**src/rtl/dot_seq_pkg.sv**
```systemverilog
// dot_seq_pkg: shared widths and FSM state encoding for the dot-product sequencer
package dot_seq_pkg;
  localparam int OP_W = 4;
  localparam int PROD_W = 8;
  typedef enum logic [2:0] {S_SETTLE, S_IDLE, S_ISSUE, S_DROP, S_WAIT, S_DONE} state_t;
endpackage

```
**src/rtl/dot_seq_fifo.sv**
```systemverilog
// dot_seq_fifo: operand-pair FIFO; a push is refused when full even if a pop happens in the same cycle
module dot_seq_fifo import dot_seq_pkg::*; #(
  parameter int DEPTH = 4,
  parameter int W = 2 * OP_W
) (
  input  logic         Clk,
  input  logic         Rst,
  input  logic         i_push,
  input  logic         i_pop,
  input  logic [W-1:0] i_data,
  output logic [W-1:0] o_data,
  output logic         o_full,
  output logic         o_empty
);
  localparam int AW = $clog2(DEPTH);
  logic [W-1:0] r_mem [DEPTH];
  logic [AW:0] r_wr, r_rd;
  logic w_push, w_pop;
  assign o_full = (r_wr[AW] != r_rd[AW]) && (r_wr[AW-1:0] == r_rd[AW-1:0]);
  assign o_empty = r_wr == r_rd;
  assign w_push = i_push && !o_full;
  assign w_pop = i_pop && !o_empty;
  assign o_data = r_mem[r_rd[AW-1:0]];
  always_ff @(posedge Clk)
    if (w_push) r_mem[r_wr[AW-1:0]] <= i_data;
  always_ff @(posedge Clk or posedge Rst)
    if (Rst) begin
      r_wr <= '0;
      r_rd <= '0;
    end else begin
      if (w_push) r_wr <= r_wr + (AW+1)'(1);
      if (w_pop) r_rd <= r_rd + (AW+1)'(1);
    end
endmodule

```
**src/rtl/dot_seq.sv**
```systemverilog
// dot_seq: feeds buffered operand pairs to the repeated-addition multiplier and sums LEN products.
// DOT_SEQ_SAT_EN: saturating accumulator plus ovf output; otherwise the accumulator wraps.
module dot_seq import dot_seq_pkg::*; #(
  parameter int LEN = 4,
  parameter int DEPTH = 4,
  parameter int ACC_W = 10,
  parameter int SETTLE = 20
) (
  input  logic              Clk,
  input  logic              Rst,
  input  logic              in_valid,
  output logic              in_ready,
  input  logic [OP_W-1:0]   in_a,
  input  logic [OP_W-1:0]   in_b,
  output logic              mul_start,
  output logic [OP_W-1:0]   mul_nr1,
  output logic [OP_W-1:0]   mul_nr2,
  input  logic [PROD_W-1:0] mul_prod,
  input  logic              mul_ack,
  output logic [ACC_W-1:0]  sum,
  output logic              sum_valid,
  output logic              busy
`ifdef DOT_SEQ_SAT_EN
  , output logic            ovf
`endif
);
  localparam int CW = 4;
  localparam int SW = $clog2(SETTLE + 1) + 1;
  state_t r_state, w_next;
  logic [SW-1:0] r_settle;
  logic [CW-1:0] r_cnt;
  logic [ACC_W-1:0] r_acc;
  logic [2*OP_W-1:0] w_head;
  logic w_pop, w_empty, w_full, w_last;
`ifdef DOT_SEQ_SAT_EN
  logic [ACC_W:0] w_add;
  logic r_sat;
  assign w_add = {1'b0, r_acc} + (ACC_W+1)'(mul_prod);
`endif
  dot_seq_fifo #(.DEPTH(DEPTH), .W(2 * OP_W)) u_fifo (
    .Clk(Clk),
    .Rst(Rst),
    .i_push(in_valid),
    .i_pop(w_pop),
    .i_data({in_a, in_b}),
    .o_data(w_head),
    .o_full(w_full),
    .o_empty(w_empty)
  );
  assign in_ready = !w_full;
  assign busy = r_state != S_SETTLE && r_state != S_IDLE;
  assign w_last = r_cnt == CW'(LEN - 1);
  always_comb begin
    w_next = r_state;
    w_pop = 1'b0;
    case (r_state)
      S_SETTLE: w_next = r_settle == '0 ? S_IDLE : S_SETTLE;
      S_IDLE: begin
        w_pop = !w_empty;
        w_next = w_empty ? S_IDLE : S_ISSUE;
      end
      S_ISSUE: w_next = S_DROP;
      S_DROP: w_next = S_WAIT;
      S_WAIT: if (mul_ack) begin
        w_pop = !w_last && !w_empty;
        w_next = w_last ? S_DONE : w_empty ? S_IDLE : S_ISSUE;
      end
      S_DONE: w_next = S_IDLE;
      default: w_next = S_SETTLE;
    endcase
  end
  always_ff @(posedge Clk or posedge Rst)
    if (Rst) begin
      r_state <= S_SETTLE;
      r_settle <= SW'(SETTLE);
      r_cnt <= '0;
      r_acc <= '0;
      mul_start <= 1'b0;
      mul_nr1 <= '0;
      mul_nr2 <= '0;
      sum <= '0;
      sum_valid <= 1'b0;
`ifdef DOT_SEQ_SAT_EN
      r_sat <= 1'b0;
      ovf <= 1'b0;
`endif
    end else begin
      r_state <= w_next;
      mul_start <= w_next == S_ISSUE;
      sum_valid <= r_state == S_DONE;
      if (r_state == S_SETTLE && r_settle != '0) r_settle <= r_settle - SW'(1);
      if (w_pop) {mul_nr1, mul_nr2} <= w_head;
      if (r_state == S_WAIT && mul_ack) begin
        r_cnt <= r_cnt + CW'(1);
`ifdef DOT_SEQ_SAT_EN
        r_acc <= w_add[ACC_W] ? '1 : w_add[ACC_W-1:0];
        r_sat <= r_sat | w_add[ACC_W];
`else
        r_acc <= r_acc + ACC_W'(mul_prod);
`endif
      end
      if (r_state == S_DONE) begin
        sum <= r_acc;
        r_acc <= '0;
        r_cnt <= '0;
`ifdef DOT_SEQ_SAT_EN
        ovf <= r_sat;
        r_sat <= 1'b0;
`endif
      end
    end
endmodule

```
**config.mk**
```make
export PLATFORM = asap7
export DESIGN_NAME = dot_seq
export DESIGN_NICKNAME = d
export VERILOG_FILES = /design/src/rtl/dot_seq_pkg.sv /design/src/rtl/dot_seq_fifo.sv /design/src/rtl/dot_seq.sv
export SDC_FILE = /design/constraint.sdc
export NUM_CORES = 1
export LEC_CHECK = 0
export ABC_CLOCK_PERIOD_IN_PS = 470
export BUFFER_PORTS_ARGS = -buffer_cell BUFx2_ASAP7_75t_R
export CAP_MARGIN = 10
export CORE_MARGIN = 0.75
export CORE_UTILIZATION = 55
export CORNER = BC
export DETAILED_ROUTE_END_ITERATION = 8
export GPL_TIMING_DRIVEN = 0
export PLACE_DENSITY_LB_ADDON = 0.25
export SYNTH_ARGS = -nofsm -noshare
export SYNTH_HDL_FRONTEND = slang
export SYNTH_SLANG_ARGS = --single-unit
```
**constraint.sdc**
```tcl
# times in ps, capacitances in fF
create_clock -name Clk -period 470 [get_ports Clk]
set_input_delay 94 -clock Clk [delete_from_list [all_inputs] [get_ports Clk]]
set_output_delay 94 -clock Clk [all_outputs]
set_load 2 [all_outputs]
```
; After elaboration in Yosys (flattened, before gate mapping)
; Memory sizes are Yosys's and may differ from the RTL's. A register that Yosys moved wholly into a read port is not among the register bits.
; Cells that the tools add are included.
; W data, S select, Z words.
[word_totals]
word_cells = 54
inputBits = 20
reg_bits = 41
ram_bits = 32
memories = 1
output_inout_bits = 22
[memory_table]
columns = name, depth, word_bits, read_ports, rd_ports_with_merged_regs, wr, line_no
row1 = u_fifo.r_mem, 4, 8, 1, 1, 1, dot_seq_fifo.sv:16  ; logic [W-1:0] r_mem [DEPTH];
[op_classes]
n_eq_ne = 11
muxes = 13
n_reduce_logical = 15
add_sub_neg = 5
[op_table]
columns = cell, count
row1 = $mux W10, 2
row2 = $pmux W3 S6, 1
row3 = $add A10 B8 Y10, 1
row4 = $eq A3 B2 Y1 const B, 3
row5 = $mux W4, 2
row6 = $logic_and A1 B1 Y1, 7
row7 = $add A3 B1 Y3 const B, 2
row8 = $eq A3 B3 Y1 const B, 2
row9 = $logic_not A6 Y1, 1
row10 = $mux W3, 2
row11 = $reduce_bool A6 Y1, 1
row12 = $sub A6 B1 Y6 const B, 1
row13 = $add A4 B1 Y4 const B, 1
row14 = $eq A4 B2 Y1 const B, 1
row15 = $mux W1, 4
row16 = $eq A3 B1 Y1 const B, 1
row17 = $eq A3 B3 Y1, 1
row18 = $logic_not A1 Y1, 3
row19 = $logic_not A3 Y1, 1
row20 = $ne A3 B1 Y1 const B, 1
row21 = $reduce_bool A3 Y1, 1
row22 = $eq A2 B2 Y1, 1
row23 = $mux W2, 1
row24 = $pmux W1 S2, 1
row25 = 2 further kinds, 2

; Logic depth before layout (Yosys ltp)
; Gate-level depths: netlist of the first run.
[logic_depth]
depth_word = 6
mapped_depth = 9
mapped_depth_nobuf = 9

; Hierarchy
; From an unflattened synthesis of the first run, not the netlist that was laid out.
[unflattened]
cells_unflattened = 471
area_unflattened_um2 = 63.802
[by_module_without_submodules]
columns = module, cells_each, n_inst, area_each_um2, seq_area_each_um2
row1 = dot_seq, 255, 1, 36.129, 16.300
row2 = dot_seq_fifo, 216, 1, 27.673, 11.606

; Worst setup path before layout of the first run
; No wires, ideal clock.
[synth_timing]
path_type = input to register
startpoint = input mul_prod[0]
endpoint = register r_acc[8]
t_required_ps = 454.9
stages = 9
setup_ps = 15.1
n_path_buf = 0
arrival_ps = 252.6
setup_slack_ps = 202.3
path_cell_list = INVx1 NOR2x1 FAx1 MAJx2 AOI211x1 OA22x2 OA211x2 OR2x2 AOI21x1
[synth_between]
elab_chain_len = 3
[synth_rtl]
columns = element, line_no
row1 = "start, declared", dot_seq.sv:18  ; input logic [PROD_W-1:0] mul_prod,
row2 = $add A10 B8 Y10, dot_seq.sv:99  ; r_acc <= r_acc + ACC_W'(mul_prod);
row3 = $mux W10, dot_seq.sv:93  ; if (r_state == S_WAIT && mul_ack) begin
row4 = $mux W10, dot_seq.sv:102  ; if (r_state == S_DONE) begin
row5 = "end signal, assigned", dot_seq.sv:99
row6 = "end, declared", dot_seq.sv:32  ; logic [ACC_W-1:0] r_acc;
; Every way passes these cells. The select of a mux whose other input is x is not followed.
; A chain may end at the register's enable or synchronous reset.

; Final worst setup path of the first run
[layout_timing]
startpoint = register u_fifo.r_rd[1]
endpoint = output in_ready
[layout_between]
elab_chain_len = 3
[layout_rtl]
columns = element, line_no
row1 = "start, declared", dot_seq_fifo.sv:17  ; logic [AW:0] r_wr, r_rd;
row2 = "start signal, assigned", dot_seq_fifo.sv:32  ; if (w_pop) r_rd <= r_rd + (AW+1)'(1);
row3 = $eq A2 B2 Y1, dot_seq_fifo.sv:19  ; assign o_full = (r_wr[AW] != r_rd[AW]) && (r_wr[AW-1:0] == r_rd[AW-1:0]);
row4 = $logic_and A1 B1 Y1, dot_seq_fifo.sv:19
row5 = $logic_not A1 Y1, dot_seq.sv:50  ; assign in_ready = !w_full;
row6 = "end, declared", dot_seq.sv:12  ; output logic in_ready,
; Every way passes these cells.

==> out/metrics.yaml, run 1 <==
placed_design:
  io_buffers: 40
  place_ws_ps: 177
  gp_congestion: 0.498
  dp_hpwl_um: 768
floorplanning:
  placement_rows: 39
  die_h_um: 12.1
  dieArea_um2: 147
  start_util_pct: 55.5
  core-area_um2: 111
  pin_count: 42
  die_x_um: 12.1
yosys:
  yosys_warnings: 1
  syn_avg_cell_area_um2: 0.142
  syn_inst: 436
  yosysSeqAreaShare_pct: 45.1
  synth-seq-cells: 81
  synth_area_um2: 61.9
  synth.distinct_cells: 42
  synth-main-ff-cell: "DFFASRHQNx1"
  async_flop_share_pct: 60.5
detailed_routing:
  routed-wl-m4_um: 58
  wl_um: 1020
  drt_iter0_drc: 84
  wire_per_inst_um: 1.65
  vias: 3923
  via_per_inst: 6.33
  wl_m2_um: 378
  wl_m3_um: 563
  drc: 0
  firstDrtPassIters: 4
  ant_nets: 0
global_routing:
  grt_util_all_layers_pct: 9.07
  grt_max_degree: 23
  grt_pass1_wl_um: 1780
  grt_pass1_vias: 3981
  overflow: 0
sta:
  rsz0062_at_grt: "no"
  fin_tns_setup_ps: 0
  worst_pin_slew_ps: 88.2
  finalCriticalPeriod_ps: 278
  setup_viol: 0
  layout_worst_path_cycle_share_pct: 59.2
  fin_ws_ps: 192
  final_hold_viol_count: 0
  slew_headroom_pct: 72.4
  slew_viol_final: 0
  finalClockSkew_ps: 4.55
  fmax_mhz: 3590
clocking:
  ctsResizeCount: 0
  clk_pin_slew_ps: 31
  cts_tree: "built"
  cts_htree_levels: 3
  cts_buffers: 9
  clock-root-buffer: "BUFx2"
  clockBufferDepth: 2
  clk-insertion-delay-late_ps: 48
  postCtsHoldBufs: 0
  cts.sinks: 81
  postCtsSetupRepairBufs: 0
worst_hold_path:
  holdPathEnd: "mul_nr2[0]$_DFFE_PP0P_"
  min_path_type: "reg -> reg"
  min_from: "mul_nr2[0]$_DFFE_PP0P_"
  min_path_cells: 1
worst_setup_path:
  r2r_end: "r_acc[8]$_DFFE_PP0P_"
  crit_type: "reg -> out"
  cp_data_required_time_ps: 376
  rr_startpoint: "r_acc[0]$_DFFE_PP0P_"
  ff2ff_path_depth: 8
  arrival_ps: 184
  reg2reg_slack_ps: 234
  critPathLaunchType: "flip-flop"
  crit_path_end_kind: "output pin"
  critPathMaxFanout: 10
cells_and_area:
  syn2layout_area_growth_pct: 15.5
  drive_gt1_share_pct: 35.4
  diodes: 0
  multi_input_area_um2: 28.5
  area.sequential_um2: 27.9
  finalNetCount: 558
  fill_cells: 585
run_status:
  status: "finished, final reports clean"
pwr:
  vdd_drop_max_uv: 6900
  leakage_nw: 39.3
  powerDensity_nw_per_um2: 20700
job:
  maxCapViolCount: 0
==> cell type report <==
| cell class | count | share of cell area [%] |
|---|---|---|
| Multi-Input combinational cell | 268 | 39.9 |
| Sequential cell | 81 | 39.0 |
| Timing Repair Buffer | 42 | 4.81 |
| Inverter | 63 | 3.90 |
| Buffer | 23 | 3.67 |
| Tap cell | 78 | 3.18 |
| Tie cell | 49 | 3.00 |
| Clock buffer | 13 | 2.18 |
| Clock inverter | 3 | 0.306 |
==> critical path, stage by stage (launching register included) <==
cell	delay (ps)
DFFASRHQNx1	48
BUFx6f	20
XOR2x1	20
OR3x2	29
BUFx2	17
==> power by group <==
| group | switching, mW | internal, mW | total, mW |
|---|---|---|---|
| clock | 0.0930 | 0.0821 | 0.175 |
| combinational | 0.349 | 0.416 | 0.765 |
| sequential | 0.0947 | 0.444 | 0.538 |
==> flip-flops by register name (all words and copies together), names as in the netlist <==
register and cells:
u_fifo.r_mem 32, r_acc 10, sum 10, r_settle 6
mul_nr1 4, mul_nr2 4, r_cnt 4, r_state 3
u_fifo.r_rd 3, u_fifo.r_wr 3, mul_start 1, sum_valid 1
==> layer usage <==
| metal | GRT usage (%) | part of all wire (%) | vias to the layer above |
|---|---|---|---|
| M2 | 19.4 | 37 | 2182 |
| M6 | 0 | 0 | 0 |
| M5 | 2.35 | 2.1 | 0 |
| M3 | 20.4 | 55 | 151 |
| M4 | 1.84 | 5.7 | 29 |
| M1 | - | - | 1561 |
| M7 | 0 | 0 | - |
==> per-stage QoR <==
| stage | instances | hold slack, ps | area (µm²) | utilization (%) | power (mW) |
|---|---|---|---|---|---|
| floorplan | 484 | 38.0 | 64.0 | - | 1.20 |
| global placement | 602 | 39.2 | 69.2 | 62.1 | 1.30 |
| detailed placement | 604 | 39.8 | 69.7 | 62.5 | 1.31 |
| CTS | 620 | 40.4 | 71.5 | 64.1 | 1.48 |
| global route | 620 | 41.2 | 71.5 | 64.1 | 1.53 |
| finish | 620 | 40.0 | 71.5 | 64.1 | 1.48 |
==> placed cells by master (no fill, tap or decap), drive strengths merged <==
master / netlist / routed
INV: 63 / 66
NOR3: 1 / 1
AO221: 1 / 1
OAI21: 11 / 11
XNOR2: 20 / 20
TIEHI: 1 / 49
NOR2: 34 / 34
OA21: 12 / 12
AND3: 16 / 16
AND4: 3 / 3
OR3: 11 / 11
NAND2: 28 / 28
AND5: 1 / 1
OR2: 2 / 2
BUF: 23 / 78
AOI21: 11 / 11
OA222: 1 / 1
AOI211: 3 / 3
XOR2: 7 / 7
DFFASRHQN: 49 / 49
AND2: 23 / 23
OA211: 19 / 19
AO21: 51 / 51
FA: 1 / 1
OR4: 2 / 2
MAJ: 4 / 4
DFFHQN: 32 / 32
AO22: 3 / 3
AO32: 2 / 2
OA22: 1 / 1
==> Yosys cell counts, drive strengths merged, types with 2 or more instances <==
cell type  number  area, µm²
OR2             2      0.175
OR4             2      0.204
DFFASRHQN      49       18.6
OA21           12       1.22
AOI211          3      0.525
XNOR2          20       3.27
AO21           51       4.74
AOI21          11       1.28
OA211          19       2.22
AND3           16       1.44
OR3            11      0.991
AND4            3      0.306
XOR2            7       1.14
MAJ             4      0.525
NAND2          28       2.45
BUF            23       2.62
OAI21          11       1.28
AO32            2      0.233
DFFHQN         32       9.33
AND2           23       2.19
INV            63       2.78
NOR2           34       2.97
AO22            3      0.408
==> worst max path at each step <==
| stage | start | endpoint | slack [ps] | cells after the start |
|---|---|---|---|---|
| 4_1_cts | u_fifo.r_rd[1]$_DFFE_PP0P_ | in_ready | 191 | 4 |
| 2_1_floorplan | mul_prod[0] | r_acc[8]$_DFFE_PP0P_ | 202 | 9 |
| 3_5_place_dp | mul_prod[0] | r_acc[8]$_DFFE_PP0P_ | 177 | 10 |
| 6_report | u_fifo.r_rd[1]$_DFFE_PP0P_ | in_ready | 192 | 4 |
| 3_3_place_gp | mul_prod[0] | r_acc[8]$_DFFE_PP0P_ | 180 | 10 |
| 5_1_grt | u_fifo.r_rd[1]$_DFFE_PP0P_ | in_ready | 186 | 4 |
==> kinds of logic after synthesis <==
family / after synthesis / synth area share (%)
compound gates: 115 / 20.0
buf+inv: 86 / 8.74
xor+xnor: 27 / 7.12
other cells: 1 / 0.0707
simple gates: 121 / 17.8
fa+ha+maj: 5 / 1.18
flops: 81 / 45.1
Power figures use the tool's default switching activity.
==> inputs of run 2 (changes only) <==
--- a/config.mk
+++ b/config.mk
@@ -5,11 +5,12 @@
 export SDC_FILE = /design/constraint.sdc
 export NUM_CORES = 1
 export LEC_CHECK = 0
-export ABC_CLOCK_PERIOD_IN_PS = 470
+export ABC_AREA = 1
+export ABC_CLOCK_PERIOD_IN_PS = 250
 export BUFFER_PORTS_ARGS = -buffer_cell BUFx2_ASAP7_75t_R
 export CAP_MARGIN = 10
 export CORE_MARGIN = 0.75
-export CORE_UTILIZATION = 55
+export CORE_UTILIZATION = 54
 export CORNER = BC
 export DETAILED_ROUTE_END_ITERATION = 8
 export GPL_TIMING_DRIVEN = 0
==> constraint.sdc (replaced) <==
# times in ps, capacitances in fF
create_clock -name Clk -period 250 [get_ports Clk]
set_input_delay 50 -clock Clk [delete_from_list [all_inputs] [get_ports Clk]]
set_output_delay 50 -clock Clk [all_outputs]
set_load 2 [all_outputs]
==> run 2 against run 1 <==
  * Synthesized cell count grew 3.4%
  * Non-clock buffer count down 8
  * Power up 78%
  * Largest power group unchanged
  * Sequential share of layout area up 0.27 points
  * Register-to-register slack got worse by 220 ps
  * Worst setup slack worse by 180 ps
  * Critical path type is now reg -> reg
  * Clock skew fell by 2.0 ps
==> out/metrics.yaml, run 2 <==
sta:
  slew_headroom_pct: 72.5  # about the same
  layout_worst_path_cycle_share_pct: 95.3
  worst_pin_slew_ps: 88.0  # -0.214 ps
  rsz0062_at_grt: "no"
  finalCriticalPeriod_ps: 238
  slew_viol_final: 0  # unchanged
  fin_tns_setup_ps: 0  # unchanged
  final_hold_viol_count: 0  # unchanged
  setup_viol: 0  # unchanged
  fmax_mhz: 4200
  fin_ws_ps: 11.8  # -180 ps
  finalClockSkew_ps: 2.54  # -2.01 ps
worst_setup_path:
  ff2ff_path_depth: 8  # unchanged
  slowest_stage: "DFFASRHQNx1"
  critical_path.top_delay_family: "simple AND/OR/NAND/NOR gates"
  arrival_ps: 272  # +88 ps
  cp_data_required_time_ps: 284  # -92 ps
  worst-path-buf-inv: 1  # -1
  critPathMaxFanout: 10  # unchanged
  critPathMaxStageDelay_ps: 61  # +13 ps
  reg2reg_slack_ps: 12  # -222 ps
  crit_type: "reg -> reg"
  path_cells: "XOR2x2, NOR2x2, NAND2x2, NAND2x1, NOR2x2, NAND2x2, BUFx12f, XOR2x2"
  r2r_end: "u_fifo.r_wr[2]$_DFFE_PP0P_"
  crit_path_end_kind: "flip-flop"
  critPathLaunchType: "flip-flop"
  rr_startpoint: "u_fifo.r_wr[1]$_DFFE_PP0P_"
yosys:
  synth_area_um2: 61.6  # -0.40%
  yosysSeqAreaShare_pct: 45.3  # +0.18 points
  synth-main-ff-cell: "DFFASRHQNx1"
  synth.most_common_cell: "INVx1"
  synth_common_cells: "INVx1, NAND2x1, DFFASRHQNx1, AO21x1, DFFHQNx1"
  syn_inst: 451  # +3.4%
  synth_top_area_share_pct: 30.1  # +0.12 points
  async_flop_share_pct: 60.5  # unchanged
  synthTopCellsByArea: "DFFASRHQNx1, DFFHQNx1, NAND2x1"
  synth-seq-cells: 81  # unchanged
  synth_top_cell_by_area: "DFFASRHQNx1"
  syn_avg_cell_area_um2: 0.137  # -3.7%
  synth.distinct_cells: 30  # -29%
  yosys_warnings: 1  # unchanged
clocking:
  postCtsHoldBufs: 0  # unchanged
  clk-insertion-delay-late_ps: 47  # about the same
  clk_pin_slew_ps: 18  # -13 ps
  cts.sinks: 81  # unchanged
  cts_buffers: 9  # unchanged
  cts_htree_levels: 3  # unchanged
  ctsResizeCount: 0  # unchanged
  cts_tree: "built"
  postCtsSetupRepairBufs: 0  # unchanged
  clockBufferDepth: 2  # unchanged
  clock-root-buffer: "BUFx4"
global_routing:
  grt_pass1_wl_um: 1710  # -3.8%
  overflow: 0  # unchanged
  grt_util_all_layers_pct: 8.86  # -0.21 points
  grt_max_degree: 23  # unchanged
  grt_pass1_vias: 3681  # -7.5%
placed_design:
  gp_congestion: 0.532  # +7.0%
  dp_cells: 620  # +2.6%
  placed_area_um2: 69.5  # -0.25%
  io_buffers: 41  # +2.5%
  dp_hpwl_um: 772  # +0.49%
  place_ws_ps: 16.5  # -161 ps
cells_and_area:
  drive_gt1_share_pct: 25.9  # -9.6 points
  final_cell_mix: "INVx1, NAND2x1, BUFx2"
  diodes: 0  # unchanged
  fill_cells: 623  # +6.5%
  largest_reg_flops: 32  # unchanged
  finalNetCount: 574  # +2.9%
  syn2layout_area_growth_pct: 15.2
  layoutNonFillerInstCount: 635  # +2.4%
  fin_area_um2: 71.0  # -0.69%
  layout_commonest_cell: "INVx1"
detailed_routing:
  drc: 0  # unchanged
  wl_m2_um: 393  # +4.0%
  highest_layer: "M5"
  vias: 3949  # +0.66%
  wl_m3_um: 524  # -6.9%
  routed-wl-m4_um: 67  # +16%
  drt_iter0_drc: 82  # -2.4%
  wire_per_inst_um: 1.59  # -3.2%
  via_per_inst: 6.22  # -1.7%
  ant_nets: 0  # unchanged
  firstDrtPassIters: 3  # -1
  wl_um: 1010  # -0.88%
floorplanning:
  dieArea_um2: 148  # +1.3%
  placement_rows: 39  # unchanged
  die_x_um: 12.2  # +0.64%
  start_util_pct: 55.0  # -0.50 points
  pin_count: 42  # unchanged
  core-area_um2: 112  # +0.51%
  die_h_um: 12.2  # +0.64%
pwr:
  leakage_nw: 37.6  # -4.3%
  powerDensity_nw_per_um2: 37100  # +79%
  vdd_drop_max_uv: 11900  # +72%
run_status:
  status: "finished, final reports clean"
worst_hold_path:
  min_path_type: "in -> reg"
  min_path_cells: 2  # +1
  holdPathEnd: "u_fifo.r_mem[3][3]$_DFFE_PP_"
  min_from: "in_b[3]"
job:
  maxCapViolCount: 0  # unchanged
[run 2: worst max path at each step]
stage / from / endpoint / cells after the start
6_report: u_fifo.r_wr[1]$_DFFE_PP0P_ / u_fifo.r_wr[2]$_DFFE_PP0P_ / 8
5_1_grt: u_fifo.r_wr[1]$_DFFE_PP0P_ / u_fifo.r_wr[2]$_DFFE_PP0P_ / 8
4_1_cts: u_fifo.r_wr[1]$_DFFE_PP0P_ / u_fifo.r_wr[2]$_DFFE_PP0P_ / 8
3_5_place_dp: u_fifo.r_wr[1]$_DFFE_PP0P_ / u_fifo.r_wr[2]$_DFFE_PP0P_ / 8
3_3_place_gp: u_fifo.r_wr[1]$_DFFE_PP0P_ / u_fifo.r_wr[2]$_DFFE_PP0P_ / 8
2_1_floorplan: u_fifo.r_wr[1]$_DFFE_PP0P_ / u_fifo.r_wr[2]$_DFFE_PP0P_ / 8
[run 2: report_power, final]
group          internal [mW]  switching, mW
clock                  0.121          0.164
sequential             0.790          0.157
combinational          0.662          0.736
total                   1.57           1.06
[run 2: worst reg2reg max path, stage delays in order (launching register included)]
cell and delay (ps):
DFFASRHQNx1 61, XOR2x2 32, NOR2x2 11, NAND2x2 10, NAND2x1 16, NOR2x2 17, NAND2x2 28, BUFx12f 23
XOR2x2 27
[run 2: final cells by class]
| type | instances | area, µm² | area share, % |
|---|---|---|---|
| Multi-Input combinational cell | 279 | 28.8 | 40.6 |
| Sequential cell | 81 | 27.9 | 39.3 |
| Timing Repair Buffer | 43 | 3.51 | 4.95 |
| Inverter | 76 | 3.32 | 4.68 |
| Tap cell | 78 | 2.27 | 3.20 |
| Tie cell | 49 | 2.14 | 3.02 |
| Buffer | 14 | 1.55 | 2.18 |
| Clock buffer | 12 | 1.24 | 1.75 |
| Clock inverter | 3 | 0.219 | 0.308 |
[run 2: per-layer routing]
layer	track usage, %	up-vias
M7	0	-
M2	19.5	2172
M5	3.05	0
M4	2.43	33
M3	18.4	166
M1	-	1578
M6	0	0
[run 2: metrics by stage]
step / util (%) / power [mW] / hold slack, ps
after floorplan: - / 2.16 / 36.4
after global placement: 61.6 / 2.34 / 37.2
after detailed placement: 62.1 / 2.36 / 38.0
after CTS: 63.4 / 2.64 / 16.4
after global routing: 63.4 / 2.73 / 14.8
final: 63.4 / 2.63 / 17.9
[run 2: cell families (layout without fill, tap and decap cells)]
logic type	Yosys count	in the layout	share of synthesized area, %
simple gates	140	140	20.9
compound gates	116	116	19.9
buf+inv	90	148	7.90
flops	81	81	45.3
xor+xnor	20	20	5.20
fa+ha+maj	3	3	0.757
other cells	1	49	0.0710
==> inputs of run 3 (changes only) <==
--- a/config.mk
+++ b/config.mk
@@ -7,12 +7,12 @@
 export LEC_CHECK = 0
 export ABC_AREA = 1
 export ABC_CLOCK_PERIOD_IN_PS = 250
-export BUFFER_PORTS_ARGS = -buffer_cell BUFx2_ASAP7_75t_R
 export CAP_MARGIN = 10
 export CORE_MARGIN = 0.75
-export CORE_UTILIZATION = 54
+export CORE_UTILIZATION = 55
 export CORNER = BC
 export DETAILED_ROUTE_END_ITERATION = 8
+export DONT_BUFFER_PORTS = 1
 export GPL_TIMING_DRIVEN = 0
 export PLACE_DENSITY_LB_ADDON = 0.25
 export SYNTH_ARGS = -nofsm -noshare
==> run 3 against run 2 <==
  * Sequential cell count unchanged
  * Die area decreased by 1.6%
  * Design area decreased by 2.9%
  * Largest power group unchanged
==> out/metrics.yaml, run 3 (same netlist as run 2, synthesis figures left out) <==
cells_and_area:
  finalNetCount: 545  # -5.1%
  fill_cells: 581  # -6.7%
  area.sequential_um2: 27.9  # unchanged
  drive_gt1_share_pct: 21.9  # -3.9 points
  final_cell_mix: "INVx1, NAND2x1, DFFASRHQNx1, TIEHIx1, AO21x1"
  layoutNonFillerInstCount: 605  # -4.7%
  fin_util_pct: 63.8  # +0.43 points
  multi_input_area_um2: 28.8  # unchanged
  layout_commonest_cell: "INVx1"
  largest_reg_flops: 32  # unchanged
  syn2layout_area_growth_pct: 11.8
  diodes: 0  # unchanged
placed_design:
  place_ws_ps: 13.1  # -3.40 ps
  gp_congestion: 0.562  # +5.6%
  dp_hpwl_um: 760  # -1.5%
  dp_cells: 578  # -6.8%
  io_buffers: 0  # -100%
worst_setup_path:
  crit_path_end_kind: "flip-flop"
  critPathMaxFanout: 10  # unchanged
  slowest_stage: "DFFASRHQNx1"
  worst-path-buf-inv: 1  # unchanged
  cp_data_required_time_ps: 287  # +3 ps
  arrival_ps: 280  # +7 ps
  critPathLaunchType: "flip-flop"
  critical_path.top_delay_family: "simple AND/OR/NAND/NOR gates"
  critPathMaxStageDelay_ps: 64  # +3 ps
  path_cells: "XOR2x2, NOR2x2, NAND2x2, NAND2x1, NOR2x2, NAND2x2, BUFx12f, XOR2x2"
  crit_type: "reg -> reg"
clocking:
  clk-insertion-delay-late_ps: 50  # +3 ps
  postCtsSetupRepairBufs: 0  # unchanged
  cts_buffers: 9  # unchanged
  postCtsHoldBufs: 3  # +3
  clock-root-buffer: "BUFx2"
  clk_pin_slew_ps: 31  # +13 ps
  cts_htree_levels: 3  # unchanged
  cts_tree: "built"
  clockBufferDepth: 2  # unchanged
  ctsResizeCount: 0  # unchanged
  cts.sinks: 81  # unchanged
detailed_routing:
  drc: 0  # unchanged
  drt_iter0_drc: 44  # -46%
  vias: 3850  # -2.5%
  ant_nets: 0  # unchanged
  firstDrtPassIters: 2  # -1
  wire_per_inst_um: 1.69  # +6.1%
  via_per_inst: 6.36  # +2.3%
  wl_um: 1020  # +1.1%
sta:
  fmax_mhz: 4130  # -1.7%
  fin_ws_ps: 7.67  # -4.16 ps
  finalClockSkew_ps: 5.28  # +2.75 ps
  slew_headroom_pct: 78.3  # +5.8 points
  fin_tns_setup_ps: 0  # unchanged
  rsz0062_at_grt: "no"
  final_hold_viol_count: 0  # unchanged
  slew_viol_final: 0  # unchanged
  finalCriticalPeriod_ps: 242  # +4.16 ps
  layout_worst_path_cycle_share_pct: 96.9  # +1.7 points
  setup_viol: 0  # unchanged
  worst_pin_slew_ps: 69.5  # -18.5 ps
pwr:
  pwr-share-clk_pct: 11.3  # +0.4 points
  comb_power_share_pct: 51.8  # -1.3 points
  internal_power_mw: 1.51  # -4.0%
  powerDensity_nw_per_um2: 37200  # +0.51%
  p_sw_mw: 1.06  # about the same
  power.share.switching_pct: 41.2  # +1.0 points
  vdd_drop_max_uv: 12300  # +3.4%
  seqPwrFrac_pct: 36.9  # +0.9 points
  leakage_nw: 36.3  # -3.5%
floorplanning:
  die_h_um: 12.1  # -0.80%
  die_x_um: 12.1  # -0.80%
  placement_rows: 38  # -2.6%
  dieArea_um2: 146  # -1.6%
  start_util_pct: 57.0  # +2.0 points
  core-area_um2: 108  # -3.6%
  pin_count: 42  # unchanged
run_status:
  status: "finished, final reports clean"
global_routing:
  grt_util_all_layers_pct: 9.02  # +0.16 points
  grt_pass1_vias: 3641  # -1.1%
  grtUsagem2_pct: 21.9  # +2.4 points
  grt_util_m4_pct: 2.92  # +0.49 points
  overflow: 0  # unchanged
  grt_max_degree: 20  # -13%
  grt_pass1_wl_um: 1700  # -0.70%
  busiest_layer: "M2"
  grt.m3_usage_pct: 17.0  # -1.4 points
job:
  maxCapViolCount: 0  # unchanged
worst_hold_path:
  min_path_type: "in -> reg"
## run 3: changes by cell type in the layout (fill, tap and decap cells not counted), moves of 2 or more
cell,previous run,this run
BUFx2,51,30
BUFx4,9,0
BUFx10,0,2
INVx5,0,2
## run 3: layout make-up
| type | count | area share (%) |
|---|---|---|
| Buffer | 14 | 2.24 |
| Tie cell | 49 | 3.11 |
| Sequential cell | 81 | 40.5 |
| Clock inverter | 5 | 0.635 |
| Clock buffer | 11 | 1.54 |
| Multi-Input combinational cell | 279 | 41.8 |
| Tap cell | 76 | 3.22 |
| Inverter | 76 | 4.82 |
| Timing Repair Buffer | 14 | 2.14 |
## run 3: power groups by stage
stage | sequential, mW | clock, mW | combinational, mW
3_3_place_gp | 0.961 | 0 | 1.31
3_5_place_dp | 0.963 | 0 | 1.33
2_1_floorplan | 0.948 | 0 | 1.21
4_1_cts | 0.946 | 0.293 | 1.33
6_report | 0.946 | 0.291 | 1.33
5_1_grt | 0.959 | 0.310 | 1.40
## run 3: layer usage
layer / up-vias / wire length (µm)
M4: 40 / 97
M2: 2102 / 421
M3: 187 / 475
M7: - / 0
M6: 0 / 0
M1: 1521 / -
M5: 0 / 30
## run 3: worst reg2reg max path, stage delays in order (launching register included)
cell and delay [ps]:
DFFASRHQNx1 64, XOR2x2 32, NOR2x2 11, NAND2x2 11
NAND2x1 17, NOR2x2 17, NAND2x2 29, BUFx12f 22
XOR2x2 27
## run 3: worst paths after layout
kind | from | to | depth (start not counted) | slack (ps)
min in group asynchronous | Rst | mul_nr2[2]$_DFFE_PP0P_ | 3 | 12
worst max-delay path | u_fifo.r_wr[1]$_DFFE_PP0P_ | u_fifo.r_wr[2]$_DFFE_PP0P_ | 8 | 8
max in group asynchronous | Rst | r_settle[4]$_DFFE_PP1P_ | 5 | 167
worst min register to register | r_acc[1]$_DFFE_PP0P_ | r_acc[1]$_DFFE_PP0P_ | 1 | 38
worst min-delay path | mul_ack | r_state[2]$_DFF_PP0_ | 2 | 5
worst max register to register | u_fifo.r_wr[1]$_DFFE_PP0P_ | u_fifo.r_wr[2]$_DFFE_PP0P_ | 8 | 8
## run 3: stage by stage
| step | area, µm² | total power, mW | hold WS [ps] |
|---|---|---|---|
| after CTS | 68.3 | 2.57 | 0.00210 |
| after global placement | 65.9 | 2.27 | 37.6 |
| after detailed placement | 66.6 | 2.29 | 38.3 |
| after global routing | 68.9 | 2.67 | 1.55 |
| final | 68.9 | 2.57 | 4.52 |
| after floorplan | 63.7 | 2.16 | 36.4 |
